## config.mk

```make
export PLATFORM = asap7
export DESIGN_NAME = muldiv_unit
export DESIGN_NICKNAME = d
export VERILOG_FILES = /design/src/rtl/muldiv_unit.sv
export SDC_FILE = /design/constraint.sdc
export NUM_CORES = 1
export LEC_CHECK = 0
export BUFFER_PORTS_ARGS = -buffer_cell BUFx2_ASAP7_75t_R
export CAP_MARGIN = 20
export CORE_MARGIN = 2.5
export CORE_UTILIZATION = 44
export CORNER = BC
export DETAILED_ROUTE_END_ITERATION = 7
export GPL_TIMING_DRIVEN = 1
export PLACE_DENSITY = 0.6
export SYNTH_ARGS = -nofsm -noshare
export SYNTH_HDL_FRONTEND = slang
export SYNTH_SLANG_ARGS = --single-unit
```

## constraint.sdc

```tcl
# times in ps, capacitances in fF
create_clock -name clk -period 481 [get_ports clk]
set_clock_uncertainty 15 [all_clocks]
set_input_delay 24.05 -clock clk [delete_from_list [all_inputs] [get_ports clk]]
set_output_delay 24.05 -clock clk [all_outputs]
set_load 2 [all_outputs]
```

## src/rtl/muldiv_unit.sv

```systemverilog
// muldiv_unit: iterative RV32M multiply/divide unit (MUL/MULH/MULHSU/MULHU/DIV/DIVU/REM/REMU).
// Works on operand magnitudes: radix-2 shift-add multiply or restoring divide over XLEN steps,
// then a single sign-correction cycle. A start/busy/valid handshake lets the hazard unit stall.
//
// Ports:
//   clk     in   1     clock, rising edge
//   rst_n   in   1     asynchronous active-low reset
//   start   in   1     op request, sampled only while busy=0 (IDLE or DONE)
//   funct3  in   3     RV32M funct3 selecting the operation
//   in_a    in   XLEN  rs1 (multiplicand / dividend)
//   in_b    in   XLEN  rs2 (multiplier / divisor)
//   busy    out  1     high while an op is iterating (CALC/FIX)
//   valid   out  1     one-cycle pulse when out holds a new result
//   out     out  XLEN  result register, held until the next valid
//
// Configuration macro: MULDIV_EARLY_EXIT_EN
//   When defined, div-by-zero, signed overflow and multiplies by zero finish at the start edge.
module muldiv_unit #(
   parameter int unsigned XLEN = 32
) (
   input  logic            clk,
   input  logic            rst_n,
   input  logic            start,
   input  logic [2:0]      funct3,
   input  logic [XLEN-1:0] in_a,
   input  logic [XLEN-1:0] in_b,
   output logic            busy,
   output logic            valid,
   output logic [XLEN-1:0] out
);

   localparam int unsigned CNT_W = $clog2(XLEN);
   localparam logic [CNT_W-1:0] CNT_LAST = CNT_W'(XLEN - 1);
   localparam logic [XLEN-1:0] MIN_NEG = {1'b1, {(XLEN-1){1'b0}}};

   typedef enum logic [1:0] {StIdle, StCalc, StFix, StDone} state_t;

   state_t          state;
   logic [CNT_W-1:0] cnt;
   logic [2:0]      op;
   logic [XLEN-1:0] ma, mb;
   // mul: hi = running upper product, lo = multiplier shifting out / product low half
   // div: hi = partial remainder, lo = dividend shifting out / quotient shifting in
   logic [XLEN-1:0] hi, lo;
   logic            neg;

   // Operand decode
   logic            a_signed, b_signed, a_neg, b_neg, res_neg;
   logic [XLEN-1:0] mag_a, mag_b;

   always_comb begin
      a_signed = funct3[2] ? ~funct3[0] : (funct3[1:0] != 2'b11);
      b_signed = funct3[2] ? ~funct3[0] : ~funct3[1];
      a_neg    = a_signed & in_a[XLEN-1];
      b_neg    = b_signed & in_b[XLEN-1];
      mag_a    = a_neg ? -in_a : in_a;
      mag_b    = b_neg ? -in_b : in_b;
      // Remainder follows the dividend; a zero divisor must leave the quotient at all ones.
      if (funct3[2]) begin
         res_neg = funct3[1] ? a_neg : ((a_neg ^ b_neg) & (in_b != '0));
      end else begin
         res_neg = a_neg ^ b_neg;
      end
   end

   // One iteration step for each datapath
   logic [XLEN:0]   mul_sum, div_tmp, div_diff;
   logic            div_ge;
   logic [XLEN-1:0] mul_hi, mul_lo, div_hi, div_lo;

   always_comb begin
      mul_sum  = {1'b0, hi} + (lo[0] ? {1'b0, ma} : '0);
      mul_hi   = mul_sum[XLEN:1];
      mul_lo   = {mul_sum[0], lo[XLEN-1:1]};
      div_tmp  = {hi, lo[XLEN-1]};
      div_diff = div_tmp - {1'b0, mb};
      // The partial remainder stays below 2^XLEN, so the top bit is a pure borrow flag.
      div_ge   = ~div_diff[XLEN];
      div_hi   = div_ge ? div_diff[XLEN-1:0] : div_tmp[XLEN-1:0];
      div_lo   = {lo[XLEN-2:0], div_ge};
   end

   // Sign correction
   logic [2*XLEN-1:0] prod_s;
   logic [XLEN-1:0]   div_val, fix_res;

   always_comb begin
      prod_s  = neg ? -{hi, lo} : {hi, lo};
      div_val = op[1] ? hi : lo;
      if (op[2]) begin
         fix_res = neg ? -div_val : div_val;
      end else if (op[1:0] == 2'b00) begin
         fix_res = prod_s[XLEN-1:0];
      end else begin
         fix_res = prod_s[2*XLEN-1:XLEN];
      end
   end

   // Early-exit detection
   logic            early_hit;
   logic [XLEN-1:0] early_res;

`ifdef MULDIV_EARLY_EXIT_EN
   always_comb begin
      early_hit = 1'b0;
      early_res = '0;
      if (funct3[2]) begin
         if (in_b == '0) begin
            early_hit = 1'b1;
            early_res = funct3[1] ? in_a : '1;
         end else if (!funct3[0] && in_a == MIN_NEG && in_b == '1) begin
            early_hit = 1'b1;
            early_res = funct3[1] ? '0 : MIN_NEG;
         end
      end else if (in_a == '0 || in_b == '0) begin
         early_hit = 1'b1;
      end
   end
`else
   assign early_hit = 1'b0;
   assign early_res = MIN_NEG & '0;
`endif

   always_ff @(posedge clk or negedge rst_n) begin
      if (!rst_n) begin
         state <= StIdle;
         busy  <= 1'b0;
         valid <= 1'b0;
         out   <= '0;
         cnt   <= '0;
         op    <= '0;
         ma    <= '0;
         mb    <= '0;
         hi    <= '0;
         lo    <= '0;
         neg   <= 1'b0;
      end else begin
         case (state)
            StIdle, StDone: begin
               valid <= 1'b0;
               if (start) begin
                  op  <= funct3;
                  ma  <= mag_a;
                  mb  <= mag_b;
                  neg <= res_neg;
                  hi  <= '0;
                  lo  <= funct3[2] ? mag_a : mag_b;
                  cnt <= '0;
                  if (early_hit) begin
                     out   <= early_res;
                     valid <= 1'b1;
                     state <= StDone;
                  end else begin
                     busy  <= 1'b1;
                     state <= StCalc;
                  end
               end else begin
                  state <= StIdle;
               end
            end
            StCalc: begin
               hi  <= op[2] ? div_hi : mul_hi;
               lo  <= op[2] ? div_lo : mul_lo;
               cnt <= cnt + CNT_W'(1);
               if (cnt == CNT_LAST) begin
                  state <= StFix;
               end
            end
            StFix: begin
               out   <= fix_res;
               busy  <= 1'b0;
               valid <= 1'b1;
               state <= StDone;
            end
            default: state <= StIdle;
         endcase
      end
   end

endmodule
```

==> results.md, run 1 <==
Drt:
- The ratio of routed vias to standard cells is 8.36.
- Wires add up to 8580 um.
- After detailed routing, the average wire length per cell comes to 2.98 um.
- The first TritonRoute pass finished after 4 iterations.
- The via total after detailed routing is 24045.
- For this run, design rule violations remaining after detail routing come to 0.
- In this run, the number of DRC markers left after iteration 0 of detailed routing was 628.
- The count of nets left with antenna violations once routing finished came out at 0.

Final layout:
- The fill cell total of the finished layout is 3416.
- 0 antenna diodes ended up in the layout.
- The layout net count is 2703.
- The final design utilization is 0.501.
- The area growth from synthesis to layout is 12.4%.
- The finished layout holds 2877 standard cells, fillers aside.
- Of the cells placed in the final design, the portion with a size suffix greater than 1 is 0.481.

Clocking:
- The number of clock sinks seen by CTS is 173.
- The number of buffers created by CTS is 17.
- The library cell used as clock root buffer is BUFx8.
- The clock tree synthesis step divided the H-tree into 4 levels.
- The source-to-sink clock delay at the later pin of the worst-skew pair is 69 ps.
- The clock slew seen by the registers of the worst setup and hold paths is 17 ps.
- The maximum clock path buffer count is 2.
- TritonCTS built the clock tree.

Placement:
- The HPWL after detailed placement is 6350 um.
- After detailed placement, the design holds a cell count of 2656.
- OpenSTA, run right after detailed placement, puts the worst setup slack at 67.3 ps.
- The weighted congestion reported at the end of routability-driven placement is 0.614.
- The number of buffer cells added on primary ports is 103.

STA:
- The number of endpoints with negative hold slack in the final report is 0.
- The aggregate negative setup slack is 0 ps.
- The number of pins exceeding their max-slew limit in the final report came to 0.
- The maximum clock frequency is 2280 MHz.
- Setup repair after global routing left no endpoint under its margin.
- Of the available clock period, the critical path in the final layout requires 0.913.
- The worst path needs 439 ps of the cycle, external delays included.
- The actual transition at the worst max-transition pin is 268 ps.
- The normalized max-slew margin is 0.164.
- The worst path meets setup with 41.9 ps of slack.
- Setup violations remaining at the end of the flow were counted as 0.
- The minimum hold slack is 2.56 ps.

Critical path:
- The required time of the critical path is 522 ps.
- The worst setup path is launched from a flip-flop.
- Along the worst path, the maximum fanout reaches 35.
- Data on the critical path arrives at its endpoint at 480 ps.
- The startpoint-to-endpoint class of the critical path is reg2reg.
- The nature of the critical path endpoint is a flip-flop.

Yosys:
- The number of synthesized register bits is 173.
- The cell type contributing the most total cell area after synthesis is DFFASRHQNx1.
- Ranked by instance count, the synthesized netlist is headed by AO21x1, AND2x2, XNOR2x2, DFFASRHQNx1, OA21x2.
- The most used standard cell by instance count after synthesis is AO21x1.
- The synthesis warning total is 1.
- For this run, the register share of the synthesized area comes to 0.231.
- The flip-flop cell with the highest count after synthesis is DFFASRHQNx1.
- The number of standard cells after synthesis is 2271.
- Ranked by total cell area, the synthesized netlist is headed by DFFASRHQNx1, XNOR2x2, AO21x1, AND2x2, OA21x2.
- The mean instance size in the synthesized netlist is 0.125 sq um.
- The unique cell type count in the Yosys netlist is 45.
- The share of the synthesized area in the top cell type is 0.231.
- Summing every instance area after synthesis gives 284 sq um.
- The async set-or-reset flop fraction in the synthesized netlist is 1.00.

Worst hold path:
- The tightest min-delay check is of the in2reg type.

Power:
- IR analysis of the VDD net gives a maximum drop of 0.00729 V.
- The leakage power of the design is 200 nW.
- Dividing total power by cell area gives a power density of 24000 nW/um^2.

Die:
- For this configuration, the core starts out at a cell density of 0.446.
- Measured along the y axis, the die boundary spans 30.4 um.
- The area of the placeable core is 636 sq um.
- Row generation in the floorplan step produced 93 rows.
- The count of boundary I/O pins is 104.
- The die outline width is 30.4 um.
- The area of the die is 924 sq um.

GRT:
- Summed over all layers, the global routing overflow is 0.
- The pin count of the biggest net entering global routing is 81.
- The first global-routing pass estimated 12400 um of wire.
- The via count of the first global-routing pass is 20614.
- The combined global-route utilization of all metal layers is 0.107.

Job:
- The max-capacitance violation count is 0.

Status:
- The flow ran to the end, and the final reports show no timing, DRC or antenna violations.
==> worst max-delay path: stages, from the launching register on <==
cell	delay (ps)
DFFASRHQNx1	74
FAx1	37
MAJx2	30
OA211x2	27
OA21x2	18
OR3x1	32
NAND2x1	18
AO211x2	55
AND3x1	35
XNOR2x2	25
AO222x2	29
==> kinds of logic (layout without fill, tap and decap cells) <==
group	Yosys count	count (layout)	share of synthesized area
flip-flops	173	173	0.231
XOR/XNOR	290	290	0.164
other	1	173	0.000154
AND/OR/NAND/NOR	712	712	0.228
AO/OA/AOI/OAI	748	748	0.294
buffers and inverters	311	512	0.0657
adder cells (fa/ha/maj)	36	36	0.0172
==> placed cells by master (no fill, tap or decap), types with 79 or more instances in the layout <==
master and count:
DFFASRHQNx1 173, INVx1 140, TIEHIx1 173, AO21x1 258, BUFx2 292, OA211x2 79
AND3x1 83, XNOR2x2 218, AND2x2 219, NAND2x1 123, OA21x2 172
==> cell type report <==
class                      count  area, sq um  share of cell area
multi-input combinational   1786          199               0.626
tap                          233         6.79              0.0213
sequential                   173         65.6               0.206
tie                          173         7.57              0.0237
inverter                     141         6.18              0.0194
clock inverter                13         1.88             0.00590
clock buffer                  19         5.61              0.0176
timing repair buffer         339         25.8              0.0808
==> stage by stage <==
stage	cell area, sq um	total power, mW
6_report	319	7.66
3_3_place_gp	298	6.88
5_1_grt	319	7.89
3_5_place_dp	298	6.91
4_1_cts	319	7.61
2_1_floorplan	291	6.29
==> flip-flops by register name, summed over array words and instances (netlist names) <==
name	flops
op	3
hi	32
busy	1
state	2
ma	32
out	32
cnt	5
mb	32
valid	1
lo	32
neg	1
==> path summary, 6_finish.rpt <==
check                           from  endpoint  slack [ps]  cells past startpoint
min in group asynchronous      rst_n     ma[1]           8                      5
setup reg to reg               hi[0]     hi[5]          42                     10
hold / removal             funct3[0]     op[0]           3                      6
setup / recovery               hi[0]     hi[5]          42                     10
max in group asynchronous      rst_n     ma[9]         346                      5
hold reg to reg              out[13]   out[13]          24                      1
==> power by group <==
group	internal [mW]	switching [mW]	total, mW
Sequential	0.958	0.466	1.42
Clock	0.355	0.275	0.630
Combinational	3.07	2.54	5.60
==> what timing repair did <==
action / CTS / global route
hold buffers: 189 / 0
setup buffers: 0 / 0
resized for setup: 0 / 0
endpoints found under the hold margin: 139 / 0
==> layer usage <==
metal	routed length [um]	GRT usage	part of all wire
M7	0	0	0
M6	7	0	0.00082
M5	203	0.0221	0.024
M4	942	0.0306	0.11
M3	4220	0.221	0.49
M2	3200	0.247	0.37
Power figures use the tool's default switching activity.
==> inputs of run 2 (changes only) <==
- clock period: 481 -> 435 ps (I/O delays scaled with it)
==> run 2 against run 1 <==
Compared with the run above:
- core utilization grew 0.58 points
- sequential share of layout area decreased by 0.23 points
- routed wire length grew 0.26%
- clock power increased by 11%
- final cell count rose by 1.4%
- die area is the same
- sequential power rose by 8%
- critical path type unchanged
==> results.md, run 2 (synthesized netlist as in run 1, its figures left out) <==
Critical path:
- On the critical path the largest part of the delay comes from compound AO/OA/AOI/OAI gates.
- The end of the worst register-to-register path is hi[5].
- The startpoint-to-endpoint class of the critical path is reg2reg.
- Data on the critical path arrives at its endpoint at 435 ps.
- Together, buffers and inverters on the worst path number 2.
- The required time of the critical path is 476 ps.
- The critical path goes through INVx1 > AND2x2 > FAx1 > MAJx2 > OA211x2 > OA21x2 > OR3x1 > NAND2x1 > AO211x2 > BUFx6f > AND3x1 > XNOR2x2 > AO222x2.
- The peak fanout along the critical path is 13.
- The reg-to-reg critical path startpoint is mb[0].
- STA classifies the critical path endpoint as a flip-flop.
- The critical path's slowest cell is DFFASRHQNx1.
- The launching element type of the critical path is a flip-flop.
- The biggest cell delay along the critical path is 46 ps.
- For the worst flop-to-flop path, the logic depth is 13.
- In this run the register-to-register setup slack is 41 ps.

Drt:
- Once detail routing completed, the nets flagged for antenna violations numbered 0.
- Using the TritonRoute via totals, the vias-per-cell ratio works out to 8.33.
- The uppermost signal routing layer after detailed routing is M5.
- The routed design uses 4220 um of M3 wire.
- The detailed-routed wire length on M4 is 921 um.
- In the final routing, the length of wire on M2 measures 3250 um.
- Wires add up to 8600 um.
- For this run, design rule violations remaining after detail routing come to 0.
- The pre-antenna-repair detailed-routing pass consisted of 7 iterations.
- The routed layout has 24290 vias.
- The number of DRC markers after the initial detailed-route iteration is 562.
- After detailed routing, the average wire length per cell comes to 2.95 um.

GRT:
- The wire length of the first global-routing pass is 12500 um.
- In the global route stage, overall resource usage came out at 0.108.
- Entering global routing, the biggest net connects 72 pins.
- The total congestion overflow is 0.
- The via count of the first global-routing pass is 20932.

STA:
- Setup repair after global routing left no endpoint under its margin.
- Setup violations remaining at the end of the flow were counted as 0.
- After layout, the worst setup slack is 41.2 ps.
- At the pin with the least slew margin, the transition time is 283 ps.
- For the finished layout, the period the worst path requires is 394 ps.
- The worst pin sits at a relative slew slack of 0.116.
- The maximum clock frequency is 2540 MHz.
- The aggregate negative setup slack is 0 ps.
- The number of pins exceeding their max-slew limit in the final report was 0.
- The number of endpoints with negative hold slack in the final report is 0.
- In the finished design, the share of the clock period the worst path needs comes to 0.905.

Clocking:
- In this run, post-CTS repair resized a total of 0 instances.
- The H-tree was split into 4 levels.
- The clock passes through at most 2 buffers.
- The source-to-sink clock delay at the later pin of the worst-skew pair is 65 ps.
- The number of buffers added to fix hold violations after cts is 207.
- The post-CTS setup repair buffer count is 0.
- The tree built by TritonCTS fans out to 173 sinks.
- TritonCTS built the clock tree.
- Clock-pin slew was measured on the worst setup and hold paths at 12 ps.
- Clock tree synthesis inserted a total of 17 buffers.
- The library cell used as clock root buffer is BUFx8.

Die:
- The floorplan step defined a die boundary enclosing 924 sq um.
- The area of the placeable core is 636 sq um.
- The die outline width is 30.4 um.
- The die height is 30.4 um.
- During I/O placement, the number of pins put on the boundary was 104.
- For this configuration, the core starts out at a cell density of 0.446.
- Row generation in the floorplan step produced 93 rows.

Placement:
- At the placement stage, the worst setup path has a slack of 49.8 ps.
- The weighted congestion reported at the end of routability-driven placement is 0.624.
- Once detailed placement completed, the half-perimeter wirelength came to 6370 um.
- The number of buffer cells added on primary ports is 103.

Worst hold path:
- The end point of the most critical hold path is ma[21].
- The cell depth of the worst min-delay path is 5.
- The class of the tightest hold or removal check is in2reg.
- The critical hold path startpoint is in_a[21].

Power:
- The worst-case IR drop observed on VDD is 0.00802 V.
- For this design the ratio of total power to cell area is 26600 nW/um^2.
- The leakage power of the design is 203 nW.

Status:
- The flow ran to the end, and the final reports show no timing, DRC or antenna violations.

Job:
- The max-capacitance violation count is 0.

Final layout:
- In the final layout, the share of cells above drive strength 1 is 0.488.
- Leaving out fill and tap cells, the most frequent cell in the layout is BUFx2.
- After the last flow step, the layout net total stands at 2744.
- The library cells used most frequently in the layout, excluding fill and tap cells, are BUFx2, AO21x1, AND2x2.
- The area growth from synthesis to layout is 13.7%.
- 0 antenna diodes ended up in the layout.
==> run 2: worst max-delay path by stage <==
stage | to | depth (start not counted) | from
after detailed placement | hi[5] | 13 | mb[0]
after global routing | hi[5] | 13 | mb[0]
after global placement | hi[5] | 13 | mb[0]
after floorplan | hi[27] | 17 | lo[0]
final | hi[5] | 13 | mb[0]
after CTS | hi[5] | 13 | mb[0]
==> run 2: layout make-up <==
type / instances / area [sq um]
Tap cell: 233 / 6.79
Multi-Input combinational cell: 1786 / 199
Sequential cell: 173 / 65.6
Timing Repair Buffer: 380 / 29.2
Clock buffer: 19 / 5.77
Clock inverter: 12 / 2.01
Fill cell: 3447 / 313
Tie cell: 173 / 7.57
Inverter: 141 / 6.18
==> run 2: power by group <==
group | total, mW | switching (mW) | internal, mW
Sequential | 1.53 | 0.468 | 1.06
Combinational | 6.34 | 2.89 | 3.45
Clock | 0.702 | 0.299 | 0.403
Total | 8.57 | 3.65 | 4.91
==> run 2: through the flow <==
step                       util  total power [mW]  instances  hold WS (ps)  cell area (sq um)
final                     0.507              8.57       2917          3.23                323
after global routing      0.507              8.82       2917          1.60                323
after CTS                 0.507              8.51       2917       0.00426                323
after detailed placement  0.471              7.70       2679          14.1                300
after global placement    0.471              7.68       2679          13.9                300
after floorplan               -              6.96       2443         -10.2                291
==> run 2: worst reg2reg max path: stages (launching register included) <==
cell and delay (ps):
DFFASRHQNx1 46, INVx1 16, AND2x2 19, FAx1 19
MAJx2 28, OA211x2 27, OA21x2 19, OR3x1 32
NAND2x1 20, AO211x2 42, BUFx6f 24, AND3x1 25
XNOR2x2 25, AO222x2 30
==> run 2: metal layers <==
layer	up-vias	GRT usage
M7	-	0
M6	0	0
M5	0	0.0226
M4	150	0.0304
M3	1708	0.220
M2	13816	0.250
M1	8616	-
